This run uses the IHP SG13G2 PDK with a modified .lib file. The gates' delay, capacitance and power values were changed, so the results differ from those of the original IHP SG13G2. The other PDK files (.lef, .gds, wire RC) are unchanged.

[src/rtl/calc_result_bcd.sv]
// calc_result_bcd: sequential binary-to-BCD converter (double-dabble, one bit
// per clock) sitting between the calculator result and the display driver.
// Acts as a one-entry buffer with valid/ready handshakes on both sides.
module calc_result_bcd #(
  parameter int unsigned WIDTH  = 8,
  parameter int unsigned DIGITS = 3
) (
  input  logic                  clk,
  input  logic                  rst,
  input  logic                  in_valid,
  output logic                  in_ready,
  input  logic [WIDTH-1:0]      in_data,
  output logic                  out_valid,
  input  logic                  out_ready,
  output logic [4*DIGITS-1:0]   bcd,
  output logic                  busy
);

  localparam int unsigned SW = 4 * DIGITS;
  localparam int unsigned CW = $clog2(WIDTH + 1);

  typedef enum logic [1:0] {
    IDLE  = 2'd0,
    SHIFT = 2'd1,
    DONE  = 2'd2
  } state_t;

  state_t          state_reg;
  logic [WIDTH-1:0] bin_reg;
  logic [SW-1:0]    scratch_reg;
  logic [CW-1:0]    count_reg;
  logic [SW-1:0]    bcd_reg;

  logic [SW-1:0]    corrected;
  logic [SW-1:0]    scratch_next;
  logic [WIDTH-1:0] bin_next;

  // Add-3 correction on every digit in parallel, using pre-shift values, so
  // that a digit >= 5 carries correctly into the next digit after doubling.
  generate
    for (genvar gi = 0; gi < DIGITS; gi++) begin : g_digit
      logic [3:0] digit;
      assign digit = scratch_reg[gi*4 +: 4];
      assign corrected[gi*4 +: 4] = (digit >= 4'd5) ? (digit + 4'd3) : digit;
    end
  endgenerate

  // One-bit left shift of {scratch, binary}: binary MSB feeds scratch LSB.
  assign scratch_next = {corrected[SW-2:0], bin_reg[WIDTH-1]};
  assign bin_next     = {bin_reg[WIDTH-2:0], 1'b0};

  // Control FSM and datapath registers; reset discards any in-flight work.
  always_ff @(posedge clk or posedge rst) begin
    if (rst) begin
      state_reg   <= IDLE;
      bin_reg     <= '0;
      scratch_reg <= '0;
      count_reg   <= '0;
      bcd_reg     <= '0;
    end else begin
      case (state_reg)
        IDLE: begin
          if (in_valid) begin
            bin_reg     <= in_data;
            scratch_reg <= '0;
            count_reg   <= CW'(WIDTH);
            state_reg   <= SHIFT;
          end
        end
        SHIFT: begin
          scratch_reg <= scratch_next;
          bin_reg     <= bin_next;
          count_reg   <= count_reg - CW'(1);
          // Counter at 1 means this edge performs the final shift.
          if (count_reg == CW'(1)) begin
            bcd_reg   <= scratch_next;
            state_reg <= DONE;
          end
        end
        DONE: begin
          if (out_ready) begin
            state_reg <= IDLE;
          end
        end
        default: state_reg <= IDLE;
      endcase
    end
  end

  assign in_ready  = (state_reg == IDLE);
  assign out_valid = (state_reg == DONE);
  assign busy      = (state_reg == SHIFT);
  assign bcd       = bcd_reg;

endmodule

[config.mk]
export PLATFORM = ihp-sg13g2
export DESIGN_NAME = calc_result_bcd
export DESIGN_NICKNAME = d
export VERILOG_FILES = /design/src/rtl/calc_result_bcd.sv
export SDC_FILE = /design/constraint.sdc
export NUM_CORES = 1
export LEC_CHECK = 0
export BUFFER_PORTS_ARGS = -buffer_cell sg13g2_buf_1
export CORE_MARGIN = 20
export CORE_UTILIZATION = 30
export CTS_CLUSTER_SIZE = 8
export DETAILED_ROUTE_END_ITERATION = 6
export LIB_FILES = /design/modified/sg13g2_stdcell_typ_1p20V_25C.lib
export PLACE_DENSITY = 0.55
export SETUP_SLACK_MARGIN = 0.1
export SKIP_CTS_REPAIR_TIMING = 1
export SLEW_MARGIN = 25
export SYNTH_ARGS = -nofsm -noshare
export SYNTH_HDL_FRONTEND = slang
export SYNTH_SLANG_ARGS = --single-unit
[constraint.sdc]
create_clock -name clk -period 1.25 [get_ports clk]
set_clock_uncertainty 0.15 [all_clocks]
set_input_delay 0.1875 -clock clk [delete_from_list [all_inputs] [get_ports clk]]
set_output_delay 0.1875 -clock clk [all_outputs]
set_load 0.02 [all_outputs]
[ihp-sg13g2_excerpts/config.mk]
# From ihp-sg13g2/config.mk (excerpt)
# The design's config.mk overrides what is set with ?=.
export DONT_USE_CELLS += \
sg13g2_lgcp_1 \
sg13g2_sighold \
sg13g2_slgcp_1 \
sg13g2_dfrbp_2
export MIN_ROUTING_LAYER    ?= Metal2
export MAX_ROUTING_LAYER    ?= Metal5
[ihp-sg13g2_excerpts/tech.lef]
# From ihp-sg13g2/lef/sg13g2_tech.lef (excerpt)
LAYER Metal2
  TYPE ROUTING ;
  DIRECTION VERTICAL ;
  PITCH 0.48 ;
  WIDTH 0.20 ;
END Metal2
LAYER Metal3
  TYPE ROUTING ;
  DIRECTION HORIZONTAL ;
  PITCH 0.42 ;
  WIDTH 0.20 ;
END Metal3
LAYER Metal4
  TYPE ROUTING ;
  DIRECTION VERTICAL ;
  PITCH 0.48 ;
  WIDTH 0.20 ;
END Metal4
LAYER Metal5
  TYPE ROUTING ;
  DIRECTION HORIZONTAL ;
  PITCH 0.42 ;
  WIDTH 0.20 ;
END Metal5
# From ihp-sg13g2/lef/sg13g2_stdcell.lef (excerpt)
SITE CoreSite
  CLASS CORE ;
  SIZE 0.48 BY 3.78 ;
END CoreSite
[ihp-sg13g2_excerpts/setRC.tcl]
# From ihp-sg13g2/setRC.tcl (excerpt)
# kohm/um and pF/um, for estimates until the routed wires are extracted.
set_layer_rc -layer Metal2 -resistance 2.53519E-03 -capacitance 1.69121E-04
set_layer_rc -layer Metal3 -resistance 1.54329E-03 -capacitance 1.82832E-04
set_layer_rc -layer Metal4 -resistance 6.31424E-04 -capacitance 1.66454E-04
set_layer_rc -layer Metal5 -resistance 6.84051E-04 -capacitance 8.57431E-05
set_wire_rc -signal -resistance 2.07259E-03 -capacitance 1.73072E-04
set_wire_rc -clock -resistance 2.48603E-03 -capacitance 1.44812E-04
[ihp-sg13g2_excerpts/modified/cells.lib]
/* modified .lib (not the original values) */
/* Excerpt of the modified library that the flow read. Cells: for some kinds of gate, the type with
   the most total area after synthesis of the first run. It also covers part of the worst setup path
   after synthesis of the first run. Delay tables are given for some arcs of that path, cut to the
   rows and columns near its slews and loads. Where several tables fit an arc's edges, the slowest
   sets its delay; tables that set no delay on this path are left out. The other tables are samples,
   cut to their first index points. Everything else is left out. */
/* /design/modified/sg13g2_stdcell_typ_1p20V_25C.lib (modified) */
library (sg13g2_stdcell_typ_1p20V_25C) {
  delay_model : table_lookup;
  capacitive_load_unit (1,pf);
  leakage_power_unit : "1pW";
  time_unit : "1ns";
  voltage_unit : "1V";
  input_threshold_pct_fall : 50;
  input_threshold_pct_rise : 50;
  nom_voltage : 1.2;
  output_threshold_pct_fall : 50;
  output_threshold_pct_rise : 50;
  slew_lower_threshold_pct_fall : 20;
  slew_lower_threshold_pct_rise : 20;
  slew_upper_threshold_pct_fall : 80;
  slew_upper_threshold_pct_rise : 80;
  power_lut_template (POWER_7x7ds1) {
    variable_1 : input_transition_time;
    variable_2 : total_output_net_capacitance;
  }
  lu_table_template (TIMING_DELAY_7x7ds1) {
    variable_1 : input_net_transition;
    variable_2 : total_output_net_capacitance;
  }
  power_lut_template (passive_POWER_7x1ds1) {
    variable_1 : input_transition_time;
  }
  cell (sg13g2_a21oi_1) {
    area : 9.072;
    cell_leakage_power : 124.78;
    pin (Y) {
      direction : "output";
      function : "!((A1*A2)+B1)";
      max_capacitance : 0.3;
      timing () {
        related_pin : "A1";
        timing_sense : negative_unate;
        timing_type : combinational;
        cell_rise (TIMING_DELAY_7x7ds1) {
          index_1 ("0.0186, 0.0966");
          index_2 ("0.001, 0.0234, 0.039");
          values ( \
            "0.0384664, 0.146536, 0.220364", \
            "0.0595712, 0.173153, 0.247328" \
          );
        }
      }
    }
    pin (A1) {
      direction : "input";
      capacitance : 0.00304406;
      rise_capacitance : 0.00301578;
      fall_capacitance : 0.00307234;
    }
    pin (A2) {
      direction : "input";
      capacitance : 0.00307998;
      rise_capacitance : 0.00312678;
      fall_capacitance : 0.00303319;
    }
    pin (B1) {
      direction : "input";
      capacitance : 0.00290707;
      rise_capacitance : 0.00297829;
      fall_capacitance : 0.00283587;
    }
  }
  cell (sg13g2_and3_1) {
    area : 12.7008;
    cell_leakage_power : 195.06;
    pin (X) {
      direction : "output";
      function : "(A*B*C)";
      max_capacitance : 0.3;
      timing () {
        related_pin : "A";
        timing_sense : positive_unate;
        timing_type : combinational;
        cell_rise (TIMING_DELAY_7x7ds1) {
          index_1 ("0.0186, 0.0966, 0.174");
          index_2 ("0.001, 0.0234, 0.039");
          values ( \
            "0.0602333, 0.11089, 0.140346", \
            "0.081539, 0.132538, 0.162186", \
            "0.0970488, 0.149076, 0.178739" \
          );
        }
      }
    }
    pin (A) {
      direction : "input";
      capacitance : 0.00202858;
      rise_capacitance : 0.00202288;
      fall_capacitance : 0.00203426;
    }
    pin (B) {
      direction : "input";
      capacitance : 0.00201153;
      rise_capacitance : 0.00204522;
      fall_capacitance : 0.00197783;
    }
    pin (C) {
      direction : "input";
      capacitance : 0.00201798;
      rise_capacitance : 0.00206129;
      fall_capacitance : 0.00197468;
    }
  }
  cell (sg13g2_buf_2) {
    area : 9.072;
    cell_leakage_power : 147.051;
    pin (X) {
      direction : "output";
      function : "A";
      max_capacitance : 0.6;
      timing () {
        related_pin : "A";
        timing_sense : positive_unate;
        timing_type : combinational;
        cell_fall (TIMING_DELAY_7x7ds1) {
          index_1 ("0.0186, 0.0966, 0.174");
          index_2 ("0.001, 0.0468");
          values ( \
            "0.0561639, 0.112763", \
            "0.0895424, 0.147337", \
            "0.111487, 0.171034" \
          );
        }
      }
    }
    pin (A) {
      direction : "input";
      capacitance : 0.00251449;
      rise_capacitance : 0.00255648;
      fall_capacitance : 0.0024725;
    }
  }
  cell (sg13g2_dfrbpq_1) {
    area : 48.9888;
    cell_leakage_power : 459.464;
    pin (Q) {
      direction : "output";
      function : "IQ";
      max_capacitance : 0.3;
      timing () {
        related_pin : "CLK";
        timing_sense : non_unate;
        timing_type : rising_edge;
        cell_fall (TIMING_DELAY_7x7ds1) {
          index_1 ("0.0186, 0.0966, 0.174");
          index_2 ("0.001, 0.0234, 0.039");
          values ( \
            "0.118799, 0.161021, 0.187673", \
            "0.147758, 0.190077, 0.216834", \
            "0.167226, 0.209522, 0.236251" \
          );
        }
      }
    }
    pin (CLK) {
      direction : "input";
      capacitance : 0.00301895;
      rise_capacitance : 0.00323659;
      fall_capacitance : 0.00276504;
      internal_power () {
        rise_power (passive_POWER_7x1ds1) {
          index_1 ("0.0186, 0.0966");
          values ( \
            "0.0109363, 0.0105539" \
          );
        }
      }
    }
    pin (D) {
      direction : "input";
      capacitance : 0.00154739;
      rise_capacitance : 0.00153639;
      fall_capacitance : 0.00155839;
    }
    pin (RESET_B) {
      direction : "input";
      capacitance : 0.00554446;
      rise_capacitance : 0.00555528;
      fall_capacitance : 0.00553543;
    }
    ff (IQ,IQN) {
      clear : "RESET_B'";
      clocked_on : "CLK";
      next_state : "D";
    }
  }
  cell (sg13g2_inv_1) {
    area : 5.4432;
    cell_leakage_power : 59.223;
    pin (Y) {
      direction : "output";
      function : "!(A)";
      max_capacitance : 0.3;
    }
    pin (A) {
      direction : "input";
      capacitance : 0.00263805;
      rise_capacitance : 0.00268566;
      fall_capacitance : 0.00259045;
    }
  }
  cell (sg13g2_inv_4) {
    area : 10.8864;
    pin (Y) {
      direction : "output";
      function : "!(A)";
      max_capacitance : 1.2;
      timing () {
        related_pin : "A";
        timing_sense : negative_unate;
        timing_type : combinational;
        cell_rise (TIMING_DELAY_7x7ds1) {
          index_1 ("0.0186, 0.0966, 0.174");
          index_2 ("0.001, 0.0936");
          values ( \
            "0.0172113, 0.0869419", \
            "0.031998, 0.130629", \
            "0.03911, 0.16515" \
          );
        }
      }
    }
    pin (A) {
      direction : "input";
      capacitance : 0.0103234;
      rise_capacitance : 0.0105085;
      fall_capacitance : 0.0101382;
    }
  }
  cell (sg13g2_mux2_1) {
    area : 18.144;
    cell_leakage_power : 342.411;
    pin (X) {
      direction : "output";
      function : "(!S*A0)+(S*A1)";
      max_capacitance : 0.3;
      timing () {
        related_pin : "S";
        timing_sense : negative_unate;
        timing_type : combinational;
        when : "(A0 * !A1)";
        cell_rise (TIMING_DELAY_7x7ds1) {
          index_1 ("0.0186, 0.0966");
          index_2 ("0.001, 0.0234, 0.039");
          values ( \
            "0.128274, 0.205132, 0.253621", \
            "0.165238, 0.242212, 0.290716" \
          );
        }
      }
      internal_power () {
        related_pin : "S";
        rise_power (POWER_7x7ds1) {
          index_1 ("0.0186, 0.0966");
          index_2 ("0.001, 0.0234");
          values ( \
            "0.010166, 0.0105923", \
            "0.0100637, 0.0104683" \
          );
        }
      }
    }
    pin (A0) {
      direction : "input";
      capacitance : 0.00214102;
      rise_capacitance : 0.00217372;
      fall_capacitance : 0.00210832;
    }
    pin (A1) {
      direction : "input";
      capacitance : 0.00222115;
      rise_capacitance : 0.00225371;
      fall_capacitance : 0.00218859;
    }
    pin (S) {
      direction : "input";
      capacitance : 0.00388874;
      rise_capacitance : 0.00392437;
      fall_capacitance : 0.0038531;
    }
  }
  cell (sg13g2_nand2_1) {
    area : 7.2576;
    cell_leakage_power : 84.4954;
    pin (Y) {
      direction : "output";
      function : "!(A*B)";
      max_capacitance : 0.3;
    }
    pin (A) {
      direction : "input";
      capacitance : 0.0023376;
      rise_capacitance : 0.00237139;
      fall_capacitance : 0.00230382;
    }
    pin (B) {
      direction : "input";
      capacitance : 0.00241228;
      rise_capacitance : 0.00250778;
      fall_capacitance : 0.00231676;
    }
  }
  cell (sg13g2_nand2b_2) {
    area : 14.5152;
    pin (Y) {
      direction : "output";
      function : "!(!A_N*B)";
      max_capacitance : 0.6;
      timing () {
        related_pin : "A_N";
        timing_sense : positive_unate;
        timing_type : combinational;
        cell_fall (TIMING_DELAY_7x7ds1) {
          index_1 ("0.0186, 0.0966, 0.174");
          index_2 ("0.001, 0.0468");
          values ( \
            "0.0606338, 0.135528", \
            "0.0881186, 0.163174", \
            "0.106948, 0.182928" \
          );
        }
      }
    }
    pin (A_N) {
      direction : "input";
      capacitance : 0.00178174;
      rise_capacitance : 0.00180799;
      fall_capacitance : 0.0017555;
    }
    pin (B) {
      direction : "input";
      capacitance : 0.00454868;
      rise_capacitance : 0.00462379;
      fall_capacitance : 0.00447358;
    }
  }
  cell (sg13g2_nor2_1) {
    area : 7.2576;
    cell_leakage_power : 117.751;
    pin (Y) {
      direction : "output";
      function : "!(A+B)";
      max_capacitance : 0.3;
      timing () {
        related_pin : "A";
        timing_sense : negative_unate;
        timing_type : combinational;
        cell_rise (TIMING_DELAY_7x7ds1) {
          index_1 ("0.0186, 0.0966, 0.174");
          index_2 ("0.001, 0.0234");
          values ( \
            "0.0352362, 0.14525", \
            "0.0551129, 0.171394", \
            "0.0659131, 0.194205" \
          );
        }
      }
    }
    pin (A) {
      direction : "input";
      capacitance : 0.00276702;
      rise_capacitance : 0.00274108;
      fall_capacitance : 0.00279295;
    }
    pin (B) {
      direction : "input";
      capacitance : 0.00265634;
      rise_capacitance : 0.00272342;
      fall_capacitance : 0.00258926;
    }
  }
  cell (sg13g2_o21ai_1) {
    area : 9.072;
    cell_leakage_power : 188.694;
    pin (Y) {
      direction : "output";
      function : "!((A1+A2)*B1)";
      max_capacitance : 0.3;
      timing () {
        related_pin : "A1";
        timing_sense : negative_unate;
        timing_type : combinational;
        cell_rise (TIMING_DELAY_7x7ds1) {
          index_1 ("0.0186, 0.0966, 0.174");
          index_2 ("0.001, 0.0234");
          values ( \
            "0.0574837, 0.192319", \
            "0.0819995, 0.220188", \
            "0.0979402, 0.244038" \
          );
        }
      }
      internal_power () {
        related_pin : "B1";
        rise_power (POWER_7x7ds1) {
          index_1 ("0.0186, 0.0966");
          index_2 ("0.001, 0.0234, 0.039");
          values ( \
            "0.00176066, 0.00229458, 0.00228666", \
            "0.00160122, 0.0020492, 0.00208971" \
          );
        }
      }
    }
    pin (A1) {
      direction : "input";
      capacitance : 0.00330412;
      rise_capacitance : 0.0033949;
      fall_capacitance : 0.00321334;
    }
    pin (A2) {
      direction : "input";
      capacitance : 0.00327379;
      rise_capacitance : 0.00345699;
      fall_capacitance : 0.00309059;
    }
    pin (B1) {
      direction : "input";
      capacitance : 0.00314544;
      rise_capacitance : 0.00323363;
      fall_capacitance : 0.00305725;
    }
  }
  cell (sg13g2_or2_1) {
    area : 9.072;
    cell_leakage_power : 173.491;
    pin (X) {
      direction : "output";
      function : "(A+B)";
      max_capacitance : 0.3;
      timing () {
        related_pin : "A";
        timing_sense : positive_unate;
        timing_type : combinational;
        cell_rise (TIMING_DELAY_7x7ds1) {
          index_1 ("0.0186, 0.0966");
          index_2 ("0.001, 0.0234");
          values ( \
            "0.0394567, 0.0856387", \
            "0.0654713, 0.11202" \
          );
        }
      }
    }
    pin (A) {
      direction : "input";
      capacitance : 0.00172812;
      rise_capacitance : 0.00172151;
      fall_capacitance : 0.00173473;
    }
    pin (B) {
      direction : "input";
      capacitance : 0.00160798;
      rise_capacitance : 0.00164427;
      fall_capacitance : 0.00157169;
    }
  }
  cell (sg13g2_xnor2_1) {
    area : 14.5152;
    cell_leakage_power : 194.767;
    pin (Y) {
      direction : "output";
      function : "!(A^B)";
      max_capacitance : 0.3;
      timing () {
        related_pin : "A";
        timing_sense : non_unate;
        timing_type : combinational;
        cell_rise (TIMING_DELAY_7x7ds1) {
          index_1 ("0.0186, 0.0966");
          index_2 ("0.001, 0.0234, 0.039");
          values ( \
            "0.0484125, 0.165909, 0.245949", \
            "0.0729246, 0.194539, 0.274902" \
          );
        }
      }
    }
    pin (A) {
      direction : "input";
      capacitance : 0.00522826;
      rise_capacitance : 0.00525913;
      fall_capacitance : 0.0051974;
    }
    pin (B) {
      direction : "input";
      capacitance : 0.00473213;
      rise_capacitance : 0.00475194;
      fall_capacitance : 0.00471232;
    }
  }
}
(results with the modified .lib)
== Word-level counts from Yosys, hierarchy flattened ==
Cells that the tools add are included.

* Bits of input ports: 12
* Bits in latches: 0
* Memories kept: 0
* Memory bits (writable): 0
* Bits in read-only memories: 0
* Word-level logic and storage cells: 36
* Output and inout port bits: 15
* Bits in registers: 38

* $mul: 0
* Shift operators: 0
* Muxes and demuxes: 13
* Add/sub/neg operators: 4
* Divide/modulo/power cells: 0
* Magnitude comparators: 3
* Reduce and logical (&&, ||, !) cells: 5
* Bitwise gates (word level): 0
* Equal/unequal tests: 6

{| class="wikitable"
|+ Operators by type and width
! operator !! number
|-
| $pmux 12 s2 || 1
|-
| $pmux 8 s2 || 1
|-
| $ge 4x3->1 const B || 3
|-
| $mux 12 || 1
|-
| $mux 4 || 3
|-
| $add 4x2->4 const B || 2
|-
| $mux 8 || 1
|-
| $pmux 4 s2 || 1
|-
| $mux 2 || 3
|-
| $pmux 2 s3 || 1
|-
| $eq 4x1->1 const B || 1
|-
| $ne 2x1->1 const B || 2
|-
| $reduce_and 2->1 || 2
|-
| $sub 4x1->4 const B || 1
|-
| $add 3x2->3 const B || 1
|-
| $mux 3 || 1
|-
| $reduce_and 3->1 || 1
|-
| $eq 2x1->1 const B || 1
|-
| $eq 2x2->1 const B || 1
|-
| $logic_not 2->1 || 1
|-
| $ne 2x2->1 const B || 1
|-
| $reduce_bool 2->1 || 1
|}

== Logic depth before layout (Yosys ltp) ==
Gate-level depths: netlist of the first run.

* Depth in word-level cells: 3
* Gate-level depth with buffers: 7
* Mapped depth without buffers: 5

== Worst setup path before layout of the first run ==
No wires, ideal clock.

* Path kind: flip-flop to flip-flop
* Start: reg state_reg[1]
* End: reg bcd_reg[0], in the netlist bcd[0]
* Path slack: 354 ps
* Period minus slack after synthesis: 896 ps
* Library setup time: 92 ps
* Stages on the path, launching flop included: 7
* Required time: 1008 ps
* Data arrival time: 654 ps
* Buffers on the path: 2
* Cells stage by stage: dfrbpq_1 -> nand2b_2 -> inv_4 -> nand4_1 -> buf_2 -> buf_8 -> mux2_1

* Word-level cells in the longest chain between the ends: 2

{| class="wikitable"
|+ Ends and longest elaborated chain
! element !! RTL line !! RTL
|-
| start, declared || 28 || <nowiki>state_t state_reg;</nowiki>
|-
| start signal, assigned || 55 || <nowiki>state_reg <= IDLE;</nowiki>
|-
| start signal, assigned || 67 || <nowiki>state_reg <= SHIFT;</nowiki>
|-
| start signal, assigned || 77 || <nowiki>state_reg <= DONE;</nowiki>
|-
| $eq 2x1->1 || - ||
|-
| net busy || 16 || <nowiki>output logic busy</nowiki>
|-
| $reduce_and 2->1 (no source line) || - ||
|-
| end signal, assigned || 76 || <nowiki>bcd_reg <= scratch_next;</nowiki>
|-
| end, declared || 32 || <nowiki>logic [SW-1:0] bcd_reg;</nowiki>
|}

The timed path passes the listed nets, and every way through them passes these cells.
A chain may end at the register's enable or synchronous reset.

== Worst setup path in the final report of the first run ==
* Start: reg state_reg[1]
* End: reg scratch_reg[11]

* Word-level cells in the longest chain between the ends: 3
* Elaborated cells between the ends (all ways): 6
* Classes of those cells: eq/ne (2); mux (1); reduce/logical (3)

{| class="wikitable"
|+ Ends and longest elaborated chain
! element !! RTL line !! RTL
|-
| $eq 2x1->1 or $logic_not 2->1 (tied branches) || 61 || <nowiki>case (state_reg)</nowiki>
|-
| $reduce_bool 2->1 (no source line) or $ne 2x2->1 (tied branches) || - ||
|-
| $reduce_and 2->1 (no source line) || - ||
|-
| end signal, assigned || 71 || <nowiki>scratch_reg <= scratch_next;</nowiki>
|-
| end, declared || 30 || <nowiki>logic [SW-1:0] scratch_reg;</nowiki>
|}

Parallel ways exist; a longest one is shown, timed or not.

== Cells and area after synthesis of the first run, for the excerpt's cell types ==
{| class="wikitable"
|+ Cells by type
! cell type !! number !! total area (um2)
|-
| dfrbpq_1 || 38 || 1861.6
|-
| mux2_1 || 19 || 344.7
|-
| o21ai_1 || 31 || 281.2
|-
| nand2_1 || 20 || 145.2
|-
| nor2_1 || 15 || 108.9
|-
| a21oi_1 || 9 || 81.6
|-
| inv_1 || 12 || 65.3
|-
| buf_2 || 6 || 54.4
|-
| xnor2_1 || 2 || 29.0
|-
| nand2b_2 || 1 || 14.5
|-
| and3_1 || 1 || 12.7
|-
| inv_4 || 1 || 10.9
|-
| or2_1 || 1 || 9.1
|-
| types not in the excerpt (9) || 32 || 317.3
|-
| all cells || 188 || 3336.4
|}

== Worst setup path after synthesis of the first run, arc by arc ==
No wires, ideal clock.

* Path kind: flip-flop to flip-flop
* Clock arrival at the launching flip-flop: 0.0000 ns

{| class="wikitable"
|+ Arcs
! cell type !! pins !! edge in and out !! input slew (ns) !! fanout !! load capacitance (pF) !! arc delay (ns)
|-
| dfrbpq_1 || CLK to Q || rise to fall || 0.0000 || 5 || 0.0125 || 0.1336
|-
| nand2b_2 || A_N to Y || fall to fall || 0.0366 || 3 || 0.0165 || 0.0923
|-
| inv_4 || A to Y || fall to rise || 0.0502 || 9 || 0.0433 || 0.0604
|-
| nand4_1 || C to Y || rise to fall || 0.0575 || 1 || 0.0025 || 0.0747
|-
| buf_2 || A to X || fall to fall || 0.0518 || 3 || 0.0144 || 0.0871
|-
| buf_8 || A to X || fall to fall || 0.0332 || 10 || 0.0278 || 0.0731
|-
| mux2_1 || S to X || fall to rise || 0.0243 || 1 || 0.0015 || 0.1328
|}

* Data arrival time: 0.6539 ns
* Required time: 1.0079 ns
* Path slack: 0.3540 ns

(results with the modified .lib)
==> results of run 1 <==
[kinds of logic after synthesis]
group                  after synthesis
flip-flops                          38
buffers and inverters               25
AND/OR/NAND/NOR                     55
multiplexers                        19
AO/OA/AOI/OAI                       49
XOR/XNOR                             2
[placed cells by master, fill, tap and decap left out]
cell type / Yosys / layout
inv_1: 12 / 11
and3_1: 1 / 1
or2_1: 1 / 1
nand4_1: 1 / 1
buf_1: 5 / 41
a21oi_1: 9 / 9
a21o_1: 2 / 2
nand2b_2: 1 / 1
nand2_1: 20 / 20
xnor2_1: 2 / 2
nor3_1: 10 / 10
nor2_1: 15 / 15
o21ai_1: 31 / 31
dfrbpq_1: 38 / 38
buf_4: 0 / 13
inv_4: 1 / 1
dlygate4sd3_1: 0 / 3
nand2b_1: 2 / 2
buf_2: 6 / 5
nand3_1: 3 / 3
inv_2: 0 / 1
nor2b_1: 1 / 1
mux2_1: 19 / 19
a22oi_1: 7 / 7
[worst paths after layout]
| path | depth (start not counted) | start | slack, ns | end |
|---|---|---|---|---|
| setup / recovery | 6 | state_reg[1] | 0.22 | scratch_reg[11] |
| hold / removal | 2 | rst | 0.04 | bcd[8] |
| setup reg to reg | 6 | state_reg[1] | 0.22 | scratch_reg[11] |
| hold reg to reg | 2 | bin_reg[0] | 0.06 | bin_reg[0] |
| max in group asynchronous | 4 | rst | 0.59 | bcd[5] |
| min in group clk | 2 | bin_reg[0] | 0.06 | bin_reg[0] |
[layer usage]
layer   wire length (um)  part of all wire  vias up  GRT usage
Metal2              2990              0.55      613     0.0906
Metal1                 -                 -      775          -
Metal3              2460              0.45        4     0.0629
Metal4                17            0.0031        0          0
Metal5                 0                 0        -          0
[worst max-delay path, cell delays in order, from the launching register on]
cell and delay, ns:
dfrbpq_1 0.17, nand2b_2 0.08, buf_1 0.16, buf_1 0.19, nor3_1 0.06, o21ai_1 0.07, o21ai_1 0.05
[where the power goes]
group / internal (mW) / switching (mW)
clock network: 0.443 / 0.281
logic: 0.805 / 0.764
registers: 2.35 / 0.242
[stage by stage]
| step | power [mW] | cells | hold WS [ns] | utilization |
|---|---|---|---|---|
| 6_report | 4.89 | 238 | 0.0426 | 0.355 |
| 3_3_place_gp | 4.18 | 224 | 0.0468 | 0.335 |
| 4_1_cts | 4.92 | 235 | -0.0518 | 0.350 |
| 2_1_floorplan | 3.77 | 188 | 0.0385 | - |
| 5_1_grt | 5.19 | 238 | 0.0327 | 0.355 |
| 3_5_place_dp | 4.19 | 224 | 0.0493 | 0.335 |
[final cells by class]
type | instances | area [um^2]
Fill cell | 701 | 6920
Sequential cell | 38 | 1860
Multi-Input combinational cell | 125 | 1280
Timing Repair Buffer | 51 | 421
Clock buffer | 11 | 160
Inverter | 13 | 78.0
==> metrics.md, run 1 <==
| Metric | Value |
|---|---|
| Tap Count | 0 |
| N_diodes | 0 |
| Top FF cell, synth | dfrbpq_1 |
| Post-route ant nets | 0 |
| # nets final | 250 |
| Tot GR Track Use | 0.0376 |
| Worst skew pair latency | 0.20 ns |
| Initial core utilization | 0.311 |
| Yosys warning count | 1 |
| Fmax | 0.974 GHz |
| Mux share of post-synthesis cell area | 0.103 |
| IO Pins | 27 |
| Post-synthesis xor/xnor area fraction | 0.00870 |
| Core area | 10700 um^2 |
| Avg Inst Size Synth | 17.7 um^2 |
| Longest Clk Path Bufs | 2 |
| Synthesized area | 3340 um^2 |
| Die width | 145 um |
| Syn Nets | 200 |
| Vias in the first global route | 1457 |
| Largest family of logic cells by synthesized area | compound AO/OA/AOI/OAI gates |
| Final WS setup | 0.223 ns |
| Crit Path Class | reg2reg |
| Critical path capture point type | flop |
| Worst VDD drop | 11.8 mV |
| CP arrival | 0.99 ns |
| Die Area | 21200 um^2 |
| Row Count | 27 |
| Crit share post-route | 0.822 |
| Leakage | 669 nW |
| Vias | 1392 |
| Largest net degree at the start of global routing | 9 |
| DP HPWL | 4170 um |
| Flops & latches, synth | 38 |
| Placement Cell Area | 3590 um^2 |
| Final worst path period need | 1.03 ns |
| Share of layout cells above drive strength 1 | 0.0882 |
| # port buffers | 26 |
| Routed WL | 5470 um |
| Avg Vias per Cell | 5.85 |
| Top-count cell post-synth | dfrbpq_1 |
| Distinct cell type count of the synthesized netlist | 22 |
| Seq/Total Area, Yosys | 0.558 |
| CTS tree | built |
| Worst slew pin tran | 0.222 ns |
| RePlAce Congestion | 0.476 |
| Pwr/cell area | 1280 nW/um^2 |
| First-pass detailed-route iteration total | 4 |
| DR iter-0 viols | 68 |
| Clk pin slew, worst setup/hold paths | 0.04 ns |
| Simple-gate portion of the synthesized area | 0.134 |
| Synth-to-Final Area Change | 14.0% |
| Outcome | completed |
| Data required time of the worst path | 1.21 ns |
| Most frequent cells after synthesis | dfrbpq_1, o21ai_1, nand2_1, mux2_1, nor2_1 |
| Max-slew violations | 0 |
| # setup viols final | 0 |
| Pre-CTS WS | 0.233 ns |
| Clock buffer count from CTS | 9 |
| Total grt overflow | 0 |
| Setup TNS Final | 0 ns |
| H-Tree Depth | 3 |
| Fin area | 3800 um^2 |
| First-pass GRT wire length | 8750 um |
| Unrepaired setup endpoints after global routing | no |
| Area fraction of the dominant cell type after synthesis | 0.558 |
| Initial antenna violation count | 0 |
| Die Height | 145 um |
| Wire per inst | 23.0 um |
| Crit path max fanout | 8 |
| Root Driver | buf_4 |
| Drt drc | 0 |
| Post-synth top area cell | dfrbpq_1 |
| Complex-gate fraction of the synthesized area | 0.139 |
| Max-fanout violation count | 0 |
| Top cells by area, synth | dfrbpq_1, mux2_1, o21ai_1 |
| Clock Sinks | 38 |
| Max Cap Viol | 0 |
| Crit start category | flop |
| Slew Limit Headroom | 0.912 |
| Post-Synthesis Cells | 188 |
| Hold Vio Cnt, Final | 0 |
| HP Class | in2async |
Power figures use the tool's default switching activity.
==> inputs of run 2 (changes only) <==
Settings changed: ABC_AREA set to 1.
Clock period 1.25 ns to 0.9 ns, I/O delays scaled along.
(results with the modified .lib)
==> run 2 against run 1 <==
The run now ends with negative hold slack, negative setup slack unresolved. Critical path depth shrank 1. Total power grew 59%. Clock-buffer cell count is the same. Non-clock buffer count grew 28. Critical endpoint is now busy. Largest power group unchanged. Highest routed layer unchanged.
==> metrics.md, run 2 <==
| Metric | Value |
|---|---|
| Switching power | 2.08 mW (+62%) |
| Routed WL | 5810 um (+6.1%) |
| Tap Count | 0 (unchanged) |
| Post-synth top area cell | dfrbpq_1 |
| Avg Vias per Cell | 5.17 (-12%) |
| Fmax | 1.07 GHz |
| Most common cell after layout, fill and taps aside | nand2_1 |
| Wire per inst | 19.1 um (-17%) |
| Clk pin slew, worst setup/hold paths | 0.04 ns (about the same) |
| Die Area | 21500 um^2 (+1.5%) |
| Vias in the first global route | 1520 (+4.3%) |
| Hold Path End | bin_reg[6] |
| Distinct cell type count of the synthesized netlist | 21 (-4.5%) |
| Post-route ant nets | 0 (unchanged) |
| Area fraction of the dominant cell type after synthesis | 0.547 (-0.0113) |
| First-pass GRT wire length | 8440 um (-3.5%) |
| DR iter-0 viols | 59 (-13%) |
| Initial antenna violation count | 0 (unchanged) |
| Worst hold start | in_data[6] |
| Worst slew pin tran | 0.182 ns (-0.0393 ns) |
| Synth-to-Final Area Change | 33.0% |
| Internal reg-to-reg setup slack | -0.01 ns (-0.23 ns) |
| Final worst path period need | 0.931 ns |
| Reg2reg start | state_reg[1] |
| Yosys warning count | 1 (unchanged) |
| Drt drc | 0 (unchanged) |
| Longest Clk Path Bufs | 2 (unchanged) |
| DR WL Metal3 | 2520 um (+2.3%) |
| Most frequent cells after synthesis | nand2_1, dfrbpq_1, o21ai_1, inv_1, nand2_2 |
| Share of layout cells above drive strength 1 | 0.247 (+0.158) |
| Slew Limit Headroom | 0.927 (+0.0157) |
| DP HPWL | 4130 um (-0.95%) |
| N_diodes | 0 (unchanged) |
| Post-Synthesis Cells | 221 (+18%) |
| Failing checks | negative hold slack, negative setup slack |
| Hold Vio Cnt, Final | 1 (+1) |
| Top cells by area, synth | dfrbpq_1, nand2_1, o21ai_1 |
| CP arrival | 0.65 ns (-0.34 ns) |
| Data required time of the worst path | 0.61 ns (-0.60 ns) |
| Fin area | 4530 um^2 (+19%) |
| Clock buffer count from CTS | 9 (unchanged) |
| Wire length on Metal2 | 3260 um (+9.0%) |
| IO Pins | 27 (unchanged) |
| Max-slew violations | 0 (unchanged) |
| Syn Nets | 233 (+17%) |
| Pre-CTS WS | 0.0221 ns (-0.211 ns) |
| Crit Path Class | reg2out |
| Sw Share | 0.267 (+0.00399) |
| Highest-count cells in the layout ignoring fill and taps | nand2_1, buf_1, dfrbpq_1, nand2_2, o21ai_1 |
| Max Cap Viol | 0 (unchanged) |
| # setup viols final | 2 (+2) |
| Unrepaired setup endpoints after global routing | yes |
| Top FF cell, synth | dfrbpq_1 |
| Clock network power share | 0.129 (-0.019) |
| Max-fanout violation count | 0 (unchanged) |
| Critical path capture point type | output port |
| Final WS setup | -0.0312 ns (-0.254 ns) |
| Top-count cell post-synth | nand2_1 |
| Largest net degree at the start of global routing | 9 (unchanged) |
| Core area | 10800 um^2 (+0.91%) |
| Vias | 1572 (+13%) |
| Seq/Total Area, Yosys | 0.547 (-0.0113) |
| H-Tree Depth | 3 (unchanged) |
| Root Driver | buf_4 |
| Initial core utilization | 0.315 (+0.00355) |
| Crit share post-route | 1.03 |
| HP Class | in2reg |
| First-pass detailed-route iteration total | 4 (unchanged) |
| Outcome | finished with violations |
| Comb power frac | 0.426 (+0.105) |
| Synthesized area | 3410 um^2 (+2.1%) |
| Die width | 147 um (+0.75%) |
| RePlAce Congestion | 0.478 (+0.34%) |
| Die Height | 147 um (+0.75%) |
| Worst Hold Depth | 5 |
| Min Hold Slack | -0.00399 ns (-0.0466 ns) |
| # port buffers | 26 (unchanged) |
| Worst VDD drop | 19.6 mV (+66%) |
| Avg Inst Size Synth | 15.4 um^2 (-13%) |
| R2r endpoint | bin_reg[6] |
| Tot GR Track Use | 0.0357 (-0.00185) |
| PnR Total Power | 7.78 mW (+59%) |
| Flops & latches, synth | 38 (unchanged) |
| Crit start category | flop |
| FF-to-FF path depth | 8 (+2) |
| Reg power frac | 0.445 (-0.086) |
| Fillers | 677 (-3.4%) |
| # nets final | 316 (+26%) |
| Crit path max fanout | 6 (-2) |
| Leakage | 614 nW (-8.2%) |
| Placement Cell Area | 3690 um^2 (+2.8%) |
| Pwr/cell area | 1720 nW/um^2 (+34%) |
| Internal Power | 5.70 mW (+58%) |
| Row Count | 27 (unchanged) |
| Clock Sinks | 38 (unchanged) |
| Total grt overflow | 0 (unchanged) |
| Metal4 Wirelength | 25 um (+47%) |
| Worst skew pair latency | 0.21 ns (about the same) |
| CTS tree | built |
run 2: final cells by class:
class | instances | area, um^2 | area share
clock buffers | 11 | 160 | 0.0353
inverters | 30 | 218 | 0.0481
multi-input cells | 146 | 1330 | 0.293
repair buffers | 79 | 956 | 0.211
flip-flops and latches | 38 | 1870 | 0.412
run 2: kinds of logic (layout without fill, tap and decap cells):
group                  Yosys count  in the layout  synth area share
AND/OR/NAND/NOR                102            102             0.238
AO/OA/AOI/OAI                   39             39             0.106
flip-flops                      38             38             0.547
buffers and inverters           37            120            0.0879
XOR/XNOR                         5              5            0.0213
run 2: routing by layer:
metal,GRT usage,share of wire,up-vias
Metal5,0,0,-
Metal4,0,0.0043,0
Metal3,0.0600,0.43,8
Metal2,0.0857,0.56,675
Metal1,-,-,889
run 2: worst max path at each step:
stage	cells past startpoint	end	startpoint	slack, ns
after detailed placement	6	bcd[11]	count_reg[1]	0.02
after CTS	4	busy	state_reg[0]	-0.14
after global placement	6	bin_reg[1]	state_reg[0]	0.05
final	5	busy	state_reg[1]	-0.03
after global routing	5	busy	state_reg[1]	-0.08
after floorplan	1	bcd[0]	rst	0.11
run 2: per-stage QoR:
stage               utilization  TNS (ns)  cells  hold WS (ns)
global placement          0.341         0    265        0.0546
finish                    0.418   -0.0397    304      -0.00399
CTS                       0.356    -0.136    276        -0.101
floorplan                     -         0    221        0.0512
global route              0.418    -0.504    304        0.0118
detailed placement        0.341         0    265        0.0559
run 2: power by group through the flow:
stage               clock, mW  combinational [mW]  sequential, mW
global placement            0                2.23            3.47
finish                   1.00                3.31            3.47
CTS                      1.02                2.25            3.45
floorplan                   0                1.50            3.58
global route             1.08                3.63            3.51
detailed placement          0                2.24            3.48
run 2: worst max-delay path, cell delays in order, from the launching register on:
cell	delay, ns
dfrbpq_1	0.15
inv_2	0.04
nand2_2	0.06
inv_4	0.05
buf_8	0.07
buf_8	0.06
==> inputs of run 3 (changes only) <==
Settings changed: CORE_ASPECT_RATIO set to 0.6, SKIP_CTS_REPAIR_TIMING 1 to unset.
(results with the modified .lib)
==> run 3 against run 2 <==
Via count fell by 2.0%. Worst hold slack got worse by 0.011 ns. Register-to-register slack improved by 0.06 ns. First-iteration DRC count up 3.4%. Die area increased by 1.3%. Sequential power barely moved. Clock power about the same. Critical path depth increased by 3. The flow finishes with violations (negative hold slack). Clock-buffer cell count did not move.
==> metrics.md, run 3 (synthesized netlist as in run 2, its figures left out) <==
| Metric | Value |
|---|---|
| Outcome | finished with violations |
| Failing checks | negative hold slack |
| Core area | 10900 um^2 (+0.65%) |
| Die Area | 21800 um^2 (+1.3%) |
| Final worst path period need | 0.850 ns (-0.0808 ns) |
| Die Height | 123 um (-16%) |
| Max-slew violations | 0 (unchanged) |
| First-pass detailed-route iteration total | 4 (unchanged) |
| Tot GR Track Use | 0.0388 (+0.00308) |
| Initial core utilization | 0.313 (-0.00204) |
| Unrepaired setup endpoints after global routing | yes |
| Data required time of the worst path | 0.86 ns (+0.25 ns) |
| Fin area | 4190 um^2 (-7.5%) |
| Most common cell after layout, fill and taps aside | nand2_1 |
| Slew Limit Headroom | 0.921 (-0.00609) |
| Post-route ant nets | 0 (unchanged) |
| # port buffers | 26 (unchanged) |
| Fmax | 1.18 GHz (+9.5%) |
| Pre-CTS WS | 0.0419 ns (+0.0197 ns) |
| Setup TNS Final | 0 ns (+0.0397 ns) |
| Worst skew pair latency | 0.21 ns (about the same) |
| # nets final | 300 (-5.1%) |
| Row Count | 21 (-22%) |
| CP cell instances | inv_4 -> nand2_2 -> buf_1 -> buf_2 -> buf_8 -> o21ai_1 -> nand2_1 -> o21ai_1 |
| # setup viols final | 0 (-2) |
| Wire per inst | 20.8 um (+9.0%) |
| Crit Path Class | reg2reg |
| Crit path buf inv count | 4 (unchanged) |
| N_diodes | 0 (unchanged) |
| Crit path max fanout | 8 (+2) |
| Crit share post-route | 0.945 (-0.0898) |
| Routed WL | 6000 um (+3.3%) |
| CTS tree | built |
| Total grt overflow | 0 (unchanged) |
| Initial antenna violation count | 0 (unchanged) |
| CTS Hold Bufs | 9 |
| Tap Count | 0 (unchanged) |
| Root Driver | buf_4 |
| Highest-count cells in the layout ignoring fill and taps | nand2_1, dfrbpq_1, buf_1, o21ai_1, inv_1 |
| RePlAce Congestion | 0.478 (unchanged) |
| H-Tree Depth | 3 (unchanged) |
| Die width | 178 um (+21%) |
| HP Class | in2reg |
| IO Pins | 27 (unchanged) |
| Non-Filler Instances | 288 (-5.3%) |
| Worst VDD drop | 9.47 mV (-52%) |
| Max Cap Viol | 0 (unchanged) |
| Share of layout cells above drive strength 1 | 0.201 (-0.0453) |
| Crit path top cell by count | o21ai_1 |
| DR iter-0 viols | 61 (+3.4%) |
| Clock Sinks | 38 (unchanged) |
| Crit-path max cell delay | 0.15 ns (about the same) |
| Avg Vias per Cell | 5.35 (+3.5%) |
| CP top delay family | buffers and inverters |
| Vias | 1541 (-2.0%) |
| Hold Vio Cnt, Final | 3 (+2) |
| Vias in the first global route | 1624 (+6.8%) |
| Pwr/cell area | 1720 nW/um^2 (about the same) |
| Leakage | 645 nW (+4.9%) |
| Max-fanout violation count | 0 (unchanged) |
| Drt drc | 0 (unchanged) |
| CP arrival | 0.81 ns (+0.16 ns) |
| Final WS setup | 0.0496 ns (+0.0808 ns) |
| PnR Total Power | 7.19 mW (-7.5%) |
| Crit start category | flop |
| Critical path capture point type | flop |
| Worst slew pin tran | 0.197 ns (+0.0153 ns) |
| Final Util | 0.384 (-0.0340) |
| CP max-delay cell | dfrbpq_2 |
| DP HPWL | 4450 um (+7.7%) |
| Cell total after placement | 260 (-1.9%) |
| Clk pin slew, worst setup/hold paths | 0.04 ns (about the same) |
| Longest Clk Path Bufs | 2 (unchanged) |
| First-pass GRT wire length | 9450 um (+12%) |
| Min Hold Slack | -0.0154 ns (-0.0114 ns) |
| Largest net degree at the start of global routing | 9 (unchanged) |
| Clock buffer count from CTS | 9 (unchanged) |
| Synth-to-Final Area Change | 23.0% |
| Placement Cell Area | 3690 um^2 (unchanged) |
run 3: cell types whose count changed in the layout (fill, tap and decap cells not counted), sizes merged:
cell and change:
dlygate4sd3 +1, buf -17
run 3: area by class of cell:
| class | count | area, um^2 |
|---|---|---|
| clock buffer | 11 | 160 |
| fill | 717 | 6710 |
| inverter | 30 | 200 |
| multi-input combinational | 146 | 1260 |
| sequential | 38 | 1870 |
| timing repair buffer | 63 | 706 |
run 3: final timing paths:
path,from,endpoint,slack (ns),cells after the start
max,state_reg[1],bin_reg[4],0.05,8
min,in_valid,bin_reg[0],-0.02,5
max reg2reg,state_reg[1],bin_reg[4],0.05,8
min reg2reg,bcd[10],bcd[10],0.06,2
max in group asynchronous,rst,bin_reg[1],0.33,3
min in group asynchronous,rst,bcd[6],0.01,2
run 3: worst register-to-register path, stage delays in order (launching register included):
cell	delay, ns
dfrbpq_2	0.15
inv_4	0.03
nand2_2	0.05
buf_1	0.07
buf_2	0.07
buf_8	0.07
o21ai_1	0.08
nand2_1	0.05
o21ai_1	0.03
run 3: timing repair:
item,CTS,global route
cloned,0,0
gates resized for setup,15,14
endpoints found under the setup margin,23,41
endpoints found under the hold margin,11,1
setup buffers,7,1
pin swaps,1,3
run 3: where the power goes:
| part | internal [mW] | switching, mW |
|---|---|---|
| Clock | 0.616 | 0.406 |
| Combinational | 1.35 | 1.34 |
| Sequential | 3.26 | 0.227 |
run 3: routing by layer:
metal	share of wire	track usage	wire length [um]	vias up
Metal2	0.51	0.0861	3080	688
Metal5	0	0	0	-
Metal4	0.0030	0	18	0
Metal3	0.48	0.0704	2900	4
Metal1	-	-	-	849
